[config.mk]
export PLATFORM = ihp-sg13g2
export DESIGN_NAME = io_stage_varlat
export DESIGN_NICKNAME = d
export VERILOG_FILES = /design/src/rtl/io_stage_varlat.sv
export SDC_FILE = /design/constraint.sdc
export NUM_CORES = 1
export LEC_CHECK = 0
export BUFFER_PORTS_ARGS = -buffer_cell sg13g2_buf_2
export CAP_MARGIN = 25
export CORE_MARGIN = 25
export CORE_UTILIZATION = 30
export DETAILED_ROUTE_END_ITERATION = 10
export MAX_ROUTING_LAYER = Metal4
export SYNTH_ARGS = -nofsm -noshare
export SYNTH_HDL_FRONTEND = slang
export SYNTH_SLANG_ARGS = --single-unit
[constraint.sdc]
create_clock -name clock -period 3.2 [get_ports clock]
set_input_delay 0.64 -clock clock [delete_from_list [all_inputs] [get_ports clock]]
set_output_delay 0.64 -clock clock [all_outputs]
set_load 0.01 [all_outputs]
[src/rtl/io_stage_varlat.sv]
// Memory stage between EX and WB. Loads park in WAIT until the SRAM answers, then the
// sized/signed data is extracted and retired. A flushed load drops its response in DISCARD.
module io_stage_varlat #(
   parameter int PC_WIDTH       = 32,
   parameter int DATA_WIDTH     = 32,
   parameter int REG_ADDR_WIDTH = 5
) (
   input  logic                      clock,
   input  logic                      reset,
   input  logic                      flush,
   input  logic                      wb_allow_in,
   output logic                      io_allow_in,
   input  logic                      ex_valid,
   input  logic [PC_WIDTH-1:0]       ex_pc,
   input  logic [DATA_WIDTH-1:0]     ex_alu_result,
   input  logic [REG_ADDR_WIDTH-1:0] ex_dest,
   input  logic                      ex_reg_write,
   input  logic                      ex_is_load,
   input  logic [1:0]                ex_load_size,
   input  logic                      ex_load_signed,
   input  logic                      data_ok,
   input  logic [DATA_WIDTH-1:0]     data_rdata,
   output logic                      wb_valid,
   output logic [PC_WIDTH-1:0]       wb_pc,
   output logic [DATA_WIDTH-1:0]     wb_result,
   output logic [REG_ADDR_WIDTH-1:0] wb_dest,
   output logic                      wb_reg_write,
   output logic [REG_ADDR_WIDTH-1:0] bp_dest,
   output logic [DATA_WIDTH-1:0]     bp_value,
   output logic                      bp_value_ready
);
   localparam int OFF_W = $clog2(DATA_WIDTH/8);

   typedef enum logic [1:0] {EMPTY, HOLD, WAIT, DISCARD} state_t;
   state_t state, state_n;

   logic [PC_WIDTH-1:0]       pc_q;
   logic [DATA_WIDTH-1:0]     addr_q;
   logic [DATA_WIDTH-1:0]     result_q;
   logic [REG_ADDR_WIDTH-1:0] dest_q;
   logic                      rw_q;
   logic [1:0]                size_q;
   logic                      sgn_q;
   logic                      accept;

   assign io_allow_in = (state == EMPTY) | ((state == HOLD) & wb_allow_in);
   assign accept      = ex_valid & io_allow_in & ~flush;

   always_comb begin
      state_n = state;
      if (flush) begin
         case (state)
            WAIT, DISCARD: state_n = data_ok ? EMPTY : DISCARD;
            default:       state_n = EMPTY;
         endcase
      end else begin
         case (state)
            EMPTY:   if (accept) state_n = ex_is_load ? WAIT : HOLD;
            HOLD:    if (wb_allow_in) state_n = accept ? (ex_is_load ? WAIT : HOLD) : EMPTY;
            WAIT:    if (data_ok) state_n = HOLD;
            DISCARD: if (data_ok) state_n = EMPTY;
            default: state_n = EMPTY;
         endcase
      end
   end

   // Lane extraction from the latched address; misalignment was already trapped in EX.
   logic [OFF_W-1:0]      off, wsel;
   logic [7:0]            ld_b;
   logic [15:0]           ld_h;
   logic [31:0]           ld_w;
   logic [DATA_WIDTH-1:0] ld_ext;

   assign off  = addr_q[OFF_W-1:0];
   assign wsel = off >> 2;
   assign ld_b = data_rdata[{off, 3'b000} +: 8];
   assign ld_h = data_rdata[{off[OFF_W-1:1], 4'b0000} +: 16];
   assign ld_w = data_rdata[{wsel, 5'b00000} +: 32];

   always_comb begin
      ld_ext = '0;
      case (size_q)
         2'd0: begin
            ld_ext = DATA_WIDTH'(ld_b);
            if (sgn_q & ld_b[7]) ld_ext = ld_ext | ({DATA_WIDTH{1'b1}} << 8);
         end
         2'd1: begin
            ld_ext = DATA_WIDTH'(ld_h);
            if (sgn_q & ld_h[15]) ld_ext = ld_ext | ({DATA_WIDTH{1'b1}} << 16);
         end
         default: begin
            ld_ext = DATA_WIDTH'(ld_w);
            if (sgn_q & ld_w[31]) ld_ext = ld_ext | ({DATA_WIDTH{1'b1}} << 32);
         end
      endcase
   end

   always_ff @(posedge clock or negedge reset) begin
      if (!reset) begin
         state    <= EMPTY;
         pc_q     <= '0;
         addr_q   <= '0;
         result_q <= '0;
         dest_q   <= '0;
         rw_q     <= 1'b0;
         size_q   <= 2'd0;
         sgn_q    <= 1'b0;
      end else begin
         state <= state_n;
         if (accept) begin
            pc_q     <= ex_pc;
            addr_q   <= ex_alu_result;
            result_q <= ex_alu_result;
            dest_q   <= ex_dest;
            rw_q     <= ex_reg_write;
            size_q   <= ex_load_size;
            sgn_q    <= ex_load_signed;
         end else if ((state == WAIT) & data_ok & ~flush) begin
            result_q <= ld_ext;
         end
      end
   end

   assign wb_valid       = (state == HOLD);
   assign wb_pc          = pc_q;
   assign wb_result      = result_q;
   assign wb_dest        = dest_q;
   assign wb_reg_write   = rw_q;
   assign bp_dest        = (((state == HOLD) | (state == WAIT)) & rw_q) ? dest_q : '0;
   assign bp_value       = result_q;
   assign bp_value_ready = (state == HOLD);
endmodule
==> flow_metrics.py, run 1 <==
metrics = {
    "status": {
        "status": "complete, but fails checks",
        "failed_checks": "fanout limit",
    },
    "timing": {
        "layout_setup_ws_ps": 1520,
        "relSlewSlack": 0.822,
        "max_fanout_violation_count": 1,
        "maxSlewViolCount": 0,
        "max_clock_freq_ghz": 0.595,
        "timing.setup.tns_ps": 0,
        "final-setup-viol-count": 0,
        "tightest_slew_ps": 446,
        "timing.final.crit_share": 0.525,
        "finalHoldViolCount": 0,
        "finalCriticalPeriod_ps": 1680,
        "skew_ps": 2.43,
        "grt_setup_unrepaired": "false",
    },
    "synth": {
        "syn-instance-count": 406,
        "dominantRegCellSynth": "dfrbpq_1",
        "yosys_warnings": 1,
        "post_synth.cell_area_avg_sq_um": 18.1,
        "ys_ff_latch": 77,
        "ys_seq_area_frac": 0.513,
        "synth_area_leaders": "dfrbpq_1, mux2_1, a221oi_1",
        "syn_nets": 518,
        "post-synth-top-area-fraction": 0.513,
        "mapped_cell_area_sq_mm": 0.00736,
        "synth_top_cell_by_area": "dfrbpq_1",
        "ys_types": 31,
    },
    "clock_tree": {
        "tritoncts": "built",
        "cts.sinks": 77,
        "max-clock-path-buffers": 2,
        "cts-buffers-inserted": 17,
        "ctsRootBufferMaster": "buf_8",
        "postCtsHoldBufs": 0,
        "clock_latency_ps": 290,
        "ctsResizeCount": 0,
        "cts.reportedPaths.clkPinSlew_ps": 30,
        "postCtsSetupRepairBufs": 0,
        "clock_tree.htree_level_count": 4,
    },
    "final_layout": {
        "nets": 748,
        "final_cell_area_sq_mm": 0.00996,
        "area.growth.synth_to_final_pct": 35.3,
        "filler_cell_count": 1517,
        "drive_gt1_frac": 0.383,
        "mostFrequentLayoutCells": "buf_2, dfrbpq_1, mux2_1",
        "insertedDiodeCount": 0,
        "layout_commonest_cell": "buf_2",
    },
    "placement": {
        "port_buffers": 221,
        "preCtsSetupSlack_ps": 1200,
        "hpwlAfterDp_um": 19000,
        "place.gp.congestion": 0.738,
        "dpl_cell_area_sq_mm": 0.00919,
    },
    "global_routing": {
        "grt_start_max_net_pins": 17,
        "grt_pass1_wl_um": 31800,
        "antenna_found_initial": 0,
        "grt_pass1_vias": 4036,
        "globalRouteOverflowTotal": 0,
        "track_usage": 0.0953,
    },
    "drt": {
        "vias": 3711,
        "initialDrtViolationCount": 222,
        "route.detailed.wl_per_inst_um": 35.1,
        "detailed_route_vias_per_instance": 5.83,
        "dr.pass1.iters": 4,
        "ant_nets": 0,
        "drt-total-wl_um": 22300,
        "detail_route.drc_violations": 0,
    },
    "die": {
        "n_tap_cell": 0,
        "chipWidth_um": 207,
        "die-area_sq_mm": 0.0427,
        "initial_core_util": 0.304,
        "chipHeight_um": 207,
        "io_pins": 222,
        "core_area_sq_mm": 0.0242,
        "total_number_of_placement_rows": 41,
    },
    "setup_path": {
        "worst-path-buf-inv": 4,
        "timing.setup.critical_path_class": "input port to register",
        "cp_max_fo": 8,
        "cp_slowest_cell": "buf_1",
        "arrival_time_at_the_worst_endpoint_ps": 1850,
        "cp_startpoint_kind": "input port",
        "critical_path.endpoint_type": "register",
        "max_stage_delay_ps": 250,
        "cp_cell_sequence": "buf_2, nor2b_1, or4_2, buf_1, buf_1, buf_1, mux2_1",
        "critical-path-top-cell-by-count": "buf_1",
        "worst_ep_required_time_ps": 3370,
        "timing.critical_path.max_delay_family": "buffers and inverters",
    },
    "power_and_ir_drop": {
        "ir_worst_vdd_mv": 6.60,
        "leakage_nw": 954,
        "power.total_mw": 3.54,
        "power_density_mw_per_mm2": 356,
    },
    "flow_run": {
        "max-cap-violations": 0,
    },
    "worst_hold_path": {
        "worst_hold_path_type": "register to register",
    },
}
[routing by layer]
| metal | global-route usage | vias to the layer above | routed length, um |
|---|---|---|---|
| Metal1 | - | 1906 | - |
| Metal2 | 0.167 | 1716 | 11400 |
| Metal3 | 0.112 | 89 | 10200 |
| Metal4 | 0.00219 | 0 | 668 |
| Metal5 | - | - | 0 |
[layout make-up]
cell class,instances,area (sq um),area share
Timing Repair Buffer,268,2350,0.236
Clock buffer,17,749,0.0753
Sequential cell,77,3770,0.379
Multi-Input combinational cell,239,2890,0.291
Clock inverter,3,16.3,0.00164
Inverter,33,180,0.0180
[through the flow]
step	utilization	hold WS, ps	cells
6_report	0.412	296	637
5_1_grt	0.412	319	637
4_1_cts	0.412	301	637
3_5_place_dp	0.380	294	617
3_3_place_gp	0.380	292	617
2_1_floorplan	-	295	406
[registers in the layout, indices dropped and copies added, names as in the netlist]
register	flops
wb_reg_write	1
bp_value	32
size_q	2
state	2
wb_dest	5
wb_pc	32
sgn_q	1
addr_q	2
[worst paths after layout]
check | startpoint | depth (start not counted) | slack, ps | end
max in group asynchronous | reset | 4 | 1850 | bp_value[19]
min in group asynchronous | reset | 1 | 600 | bp_value[12]
worst max-delay path | wb_allow_in | 7 | 1520 | wb_pc[23]
worst max register to register | state[1] | 6 | 1600 | bp_value[0]
worst min-delay path | bp_value[6] | 2 | 300 | bp_value[6]
worst min register to register | bp_value[6] | 2 | 300 | bp_value[6]
[cell usage after synthesis (3+ instances only)]
master    number
a21o_1        17
a221oi_1      28
a22oi_1       14
and2_1        10
and4_1         4
buf_1         39
buf_2         13
buf_4          3
dfrbpq_1      77
inv_1         33
mux2_1        48
nand2_1       25
nand2b_1       3
nand3_1       10
nor2_1        31
nor2b_1       22
o21ai_1        9
[where the power goes]
group | internal, mW | total, mW | switching, mW
clock | 0.750 | 1.07 | 0.321
combinational | 0.399 | 0.789 | 0.391
sequential | 1.58 | 1.68 | 0.105
total | 2.73 | 3.54 | 0.817
[cell families (layout without fill, tap and decap cells)]
logic type,count (synthesis),after routing,share of synthesized area
xor+xnor,1,1,0.00197
mux,52,52,0.134
compound gates,71,71,0.121
buf+inv,90,321,0.0942
flops,77,77,0.513
simple gates,115,115,0.136
[worst register-to-register path, stage delays in order, from the launching register on]
cell,delay [ps]
dfrbpq_1,230
buf_1,180
mux2_2,210
a22oi_1,280
buf_1,240
buf_1,200
a221oi_1,130
(Power assumes the default switching activity.)
==> inputs of run 2 (changes only) <==
ABC_AREA = 1   (was unset)
clock period = 1.7 ns   (was 3.2 ns; I/O delays follow)
==> run 2 against run 1 <==
Effect of this change:
- the run still ends with fanout limit unresolved
- register-to-register slack got worse by 1200 ps
- critical path depth is 2 lower
- sequential power is 140% higher
- via count rose by 7.2%
- core utilization shrank 0.35 points
- first-iteration DRC count decreased by 20%
==> flow_metrics.py, run 2 <==
metrics = {
    "die": {
        "core_area_sq_mm": 0.0255,
        "chipHeight_um": 212,
        "n_tap_cell": 0,
        "chipWidth_um": 212,
        "total_number_of_placement_rows": 42,
        "io_pins": 222,
        "die-area_sq_mm": 0.0448,
        "initial_core_util": 0.307,
    },
    "drt": {
        "detail_route.drc_violations": 0,
        "initialDrtViolationCount": 178,
        "detailed_route_vias_per_instance": 5.29,
        "dr.pass1.iters": 4,
        "route.detailed.wl_per_inst_um": 30.8,
        "drt-total-wl_um": 23200,
        "vias": 3978,
        "ant_nets": 0,
    },
    "final_layout": {
        "area.growth.synth_to_final_pct": 33.0,
        "fin_util": 0.408,
        "nets": 863,
        "filler_cell_count": 1647,
        "insertedDiodeCount": 0,
        "mostFrequentLayoutCells": "buf_2, nand2_1, dfrbpq_1",
        "drive_gt1_frac": 0.347,
        "layout_commonest_cell": "buf_2",
    },
    "setup_path": {
        "cp_cell_sequence": "inv_1, nor2_1, o21ai_1, nor2b_1, buf_2",
        "worst-path-buf-inv": 2,
        "crit_cells": 5,
        "reg2reg_to": "bp_value[14]",
        "timing.critical_path.max_delay_family": "simple AND/OR/NAND/NOR gates",
        "arrival_time_at_the_worst_endpoint_ps": 1170,
        "reg2reg_from": "state[1]",
        "cp_slowest_cell": "o21ai_1",
        "max_stage_delay_ps": 230,
        "critical_path.endpoint_type": "output port",
        "timing.setup.critical_path_class": "register to output port",
        "regToRegSetupSlack_ps": 370,
        "worst_ep_required_time_ps": 1360,
        "cp_startpoint_kind": "register",
        "cp_max_fo": 5,
        "worst_r2r_path_depth": 9,
    },
    "clock_tree": {
        "cts-buffers-inserted": 17,
        "tritoncts": "built",
        "cts.sinks": 77,
        "max-clock-path-buffers": 2,
        "cts.reportedPaths.clkPinSlew_ps": 30,
        "ctsResizeCount": 0,
        "postCtsSetupRepairBufs": 0,
        "clock_tree.htree_level_count": 4,
        "clock_latency_ps": 300,
        "postCtsHoldBufs": 0,
        "ctsRootBufferMaster": "buf_8",
    },
    "timing": {
        "relSlewSlack": 0.878,
        "tightest_slew_ps": 306,
        "finalHoldViolCount": 0,
        "grt_setup_unrepaired": "false",
        "skew_ps": 7.55,
        "max_fanout_violation_count": 1,
        "maxSlewViolCount": 0,
        "layout_setup_ws_ps": 186,
        "final-setup-viol-count": 0,
        "timing.final.crit_share": 0.890,
        "timing.setup.tns_ps": 0,
        "max_clock_freq_ghz": 0.661,
        "finalCriticalPeriod_ps": 1510,
        "worst_hold_slack_ps": 214,
    },
    "placement": {
        "place.gp.congestion": 0.763,
        "preCtsSetupSlack_ps": 128,
        "hpwlAfterDp_um": 19800,
        "port_buffers": 221,
    },
    "worst_hold_path": {
        "hold-path-cell-count": 3,
        "worstHoldEndpoint": "addr_q[1]",
        "timing.hold.worst.start": "ex_alu_result[1]",
        "worst_hold_path_type": "input port to register",
    },
    "synth": {
        "syn-instance-count": 512,
        "yosys_warnings": 1,
        "ys_seq_area_frac": 0.481,
        "ys_ff_latch": 77,
        "mapped_cell_area_sq_mm": 0.00784,
        "yosysMostFrequentCell": "nand2_1",
        "post_synth.cell_area_avg_sq_um": 15.3,
        "ys_types": 25,
        "ys_top_cells_by_count": "nand2_1, dfrbpq_1, mux2_1",
        "dominantRegCellSynth": "dfrbpq_1",
        "synth_area_leaders": "dfrbpq_1, nand2_1, mux2_1",
        "syn_nets": 624,
        "synth_top_cell_by_area": "dfrbpq_1",
        "post-synth-top-area-fraction": 0.481,
    },
    "global_routing": {
        "grt_pass1_wl_um": 32700,
        "grt_start_max_net_pins": 17,
        "antenna_found_initial": 0,
        "globalRouteOverflowTotal": 0,
        "grt_pass1_vias": 4271,
        "track_usage": 0.0947,
    },
    "power_and_ir_drop": {
        "power_density_mw_per_mm2": 861,
        "ir_worst_vdd_mv": 14.2,
        "leakage_nw": 1010,
        "power.total_mw": 8.98,
    },
    "flow_run": {
        "max-cap-violations": 0,
    },
    "status": {
        "failed_checks": "fanout limit",
        "status": "complete, but fails checks",
    },
}
[run 2: per-stage QoR]
step,instance area [sq um],std cells
2_1_floorplan,7840,512
3_3_place_gp,9660,732
3_5_place_dp,9660,732
4_1_cts,10400,752
5_1_grt,10400,752
6_report,10400,752
[run 2: cells by family after synthesis]
kind of cell,count (synthesis),share of synthesized area
buffers and inverters,100,0.108
AND/OR/NAND/NOR,215,0.220
flip-flops,77,0.481
multiplexers,39,0.0903
AO/OA/AOI/OAI,81,0.101
[run 2: worst max-delay path by stage]
stage,from,to,slack (ps)
5_1_grt,state[0],bp_dest[4],50
2_1_floorplan,wb_allow_in,bp_value[2],510
3_5_place_dp,wb_allow_in,bp_value[6],130
3_3_place_gp,wb_allow_in,bp_value[6],180
6_report,state[0],bp_dest[2],190
4_1_cts,state[0],bp_dest[2],150
[run 2: area by class of cell]
type                            instances  area (sq um)  area share
Sequential cell                        77          3770       0.362
Multi-Input combinational cell        335          3220       0.309
Clock inverter                          3          16.3     0.00157
Timing Repair Buffer                  282          2450       0.235
Clock buffer                           17           749      0.0719
Inverter                               38           218      0.0209
[run 2: report_power, final]
part	total, mW	internal (mW)	switching, mW
registers	4.05	3.64	0.405
clock network	2.01	1.41	0.601
logic	2.92	1.38	1.53
[run 2: worst register-to-register path, stage by stage (launching register included)]
cell and delay, ps:
dfrbpq_1 210, inv_2 70, nor2_1 100, nand3_1 170, nand2_2 160, inv_2 100
buf_1 170, buf_1 130, nand2_1 50, nand2_1 60
[run 2: routing by layer]
metal / up-vias / GRT usage / routed length, um
Metal4: 0 / 0 / 416
Metal1: 2187 / - / -
Metal5: - / - / 0
Metal2: 1748 / 0.155 / 11300
Metal3: 43 / 0.122 / 11400
==> inputs of run 3 (changes only) <==
CORE_ASPECT_RATIO = 1.2   (was unset)
==> run 3 against run 2 <==
Effect of this change:
- the run still ends with fanout limit unresolved
- final cell count decreased by 0.40%
- fmax is 4.3% higher
- sequential power about the same
- non-clock buffer count is 3 lower
- global-route usage is essentially flat
- die area grew 0.15%
- combinational power about the same
- clock skew grew 1.6 ps
- largest cell class unchanged
==> flow_metrics.py, run 3 (synthesized netlist as in run 2, its figures left out) <==
metrics = {
    "power_and_ir_drop": {
        "comb_power_share": 0.326,
        "share_seq_of_total_power": 0.448,
        "fraction_of_power_consumed_by_the_clock_network": 0.226,
        "ir_worst_vdd_mv": 13.3,
        "leakage_nw": 1010,
        "power_density_mw_per_mm2": 861,
        "power_switching_share": 0.283,
        "internal-power_mw": 6.44,
        "total_switching_power_mw": 2.54,
    },
    "clock_tree": {
        "ctsRootBufferMaster": "buf_8",
        "postCtsHoldBufs": 0,
        "clock_tree.htree_level_count": 4,
        "cts.sinks": 77,
        "ctsResizeCount": 0,
        "postCtsSetupRepairBufs": 0,
        "max-clock-path-buffers": 2,
        "clock_latency_ps": 300,
        "tritoncts": "built",
        "cts.reportedPaths.clkPinSlew_ps": 30,
        "cts-buffers-inserted": 17,
    },
    "global_routing": {
        "grt_pass1_wl_um": 32800,
        "track_usage": 0.0951,
        "antenna_found_initial": 0,
        "grt_start_max_net_pins": 17,
        "grt_pass1_vias": 4245,
        "globalRouteOverflowTotal": 0,
    },
    "drt": {
        "vias": 4003,
        "drt-total-wl_um": 23400,
        "detail_route.drc_violations": 0,
        "ant_nets": 0,
        "route.detailed.wl_per_inst_um": 31.3,
        "dr.pass1.iters": 4,
        "initialDrtViolationCount": 239,
        "detailed_route_vias_per_instance": 5.34,
    },
    "final_layout": {
        "multi_input_comb_area_sq_mm": 0.00322,
        "layout_commonest_cell": "buf_2",
        "mostFrequentLayoutCells": "buf_2, nand2_1, dfrbpq_1",
        "area.growth.synth_to_final_pct": 33.1,
        "final_cell_area_sq_mm": 0.0104,
        "filler_cell_count": 1655,
        "insertedDiodeCount": 0,
        "drive_gt1_frac": 0.355,
        "nets": 860,
        "total_area_of_sequential_cells_sq_mm": 0.00377,
    },
    "die": {
        "initial_core_util": 0.307,
        "io_pins": 222,
        "chipHeight_um": 227,
        "die-area_sq_mm": 0.0449,
        "chipWidth_um": 198,
        "core_area_sq_mm": 0.0255,
        "n_tap_cell": 0,
        "total_number_of_placement_rows": 46,
    },
    "worst_hold_path": {
        "worst_hold_path_type": "input port to register",
    },
    "timing": {
        "finalCriticalPeriod_ps": 1450,
        "skew_ps": 9.18,
        "final-setup-viol-count": 0,
        "timing.setup.tns_ps": 0,
        "timing.final.crit_share": 0.853,
        "finalHoldViolCount": 0,
        "tightest_slew_ps": 304,
        "grt_setup_unrepaired": "false",
        "max_fanout_violation_count": 1,
        "relSlewSlack": 0.879,
        "maxSlewViolCount": 0,
        "max_clock_freq_ghz": 0.689,
    },
    "status": {
        "status": "complete, but fails checks",
        "failed_checks": "fanout limit",
    },
    "setup_path": {
        "cp_slowest_cell": "dfrbpq_1",
        "max_stage_delay_ps": 200,
        "cp_cell_sequence": "inv_1, nor2_1, o21ai_1, nor2b_1, buf_2",
        "worst_ep_required_time_ps": 1360,
        "cp_startpoint_kind": "register",
        "cp_max_fo": 5,
        "timing.setup.critical_path_class": "register to output port",
        "critical_path.endpoint_type": "output port",
        "arrival_time_at_the_worst_endpoint_ps": 1110,
    },
    "flow_run": {
        "max-cap-violations": 0,
    },
    "placement": {
        "dpl_cell_area_sq_mm": 0.00967,
        "place.gp.congestion": 0.717,
        "port_buffers": 221,
        "hpwlAfterDp_um": 19900,
    },
}
-- run 3: final timing paths --
| kind | from | end | slack [ps] | depth (start not counted) |
|---|---|---|---|---|
| max in group asynchronous | reset | wb_pc[2] | 920 | 3 |
| min in group asynchronous | reset | wb_pc[14] | 290 | 1 |
| max reg2reg | addr_q[1] | bp_value[30] | 360 | 8 |
| max | state[0] | bp_dest[4] | 250 | 5 |
| min reg2reg | bp_value[21] | bp_value[21] | 300 | 2 |
| min | ex_load_size[1] | size_q[1] | 230 | 3 |
-- run 3: final cells by class --
cell class,count,share of cell area
clock buffer,17,0.0718
clock inverter,3,0.00157
inverter,38,0.0209
multi-input combinational,335,0.309
sequential,77,0.362
timing repair buffer,279,0.236
-- run 3: metal layers --
| layer | routed length (um) | GRT usage | part of all wire |
|---|---|---|---|
| Metal2 | 12700 | 0.175 | 0.54 |
| Metal3 | 9970 | 0.104 | 0.43 |
| Metal5 | 0 | - | 0 |
| Metal4 | 756 | 0.00395 | 0.032 |
-- run 3: per-stage QoR --
step	utilization	instances	setup WS [ps]	hold WS, ps	total power, mW
final	0.408	749	249	227	8.98
after global routing	0.408	749	129	190	9.51
after CTS	0.408	749	225	205	9.12
after detailed placement	0.379	729	250	293	7.04
after global placement	0.379	729	282	292	7.00
after floorplan	-	512	510	303	5.72
-- run 3: power by group through the flow --
stage	Combinational (mW)	Sequential, mW	Clock (mW)
2_1_floorplan	1.62	4.10	0
4_1_cts	2.98	4.05	2.09
3_3_place_gp	2.94	4.06	0
6_report	2.93	4.02	2.03
5_1_grt	3.23	4.12	2.16
3_5_place_dp	2.98	4.06	0
-- run 3: critical path: cells and delay by family (launching register included) --
family,cells,cell delay (ps)
simple gates,2,250
compound gates,1,190
buf+inv,2,180
flops,1,200
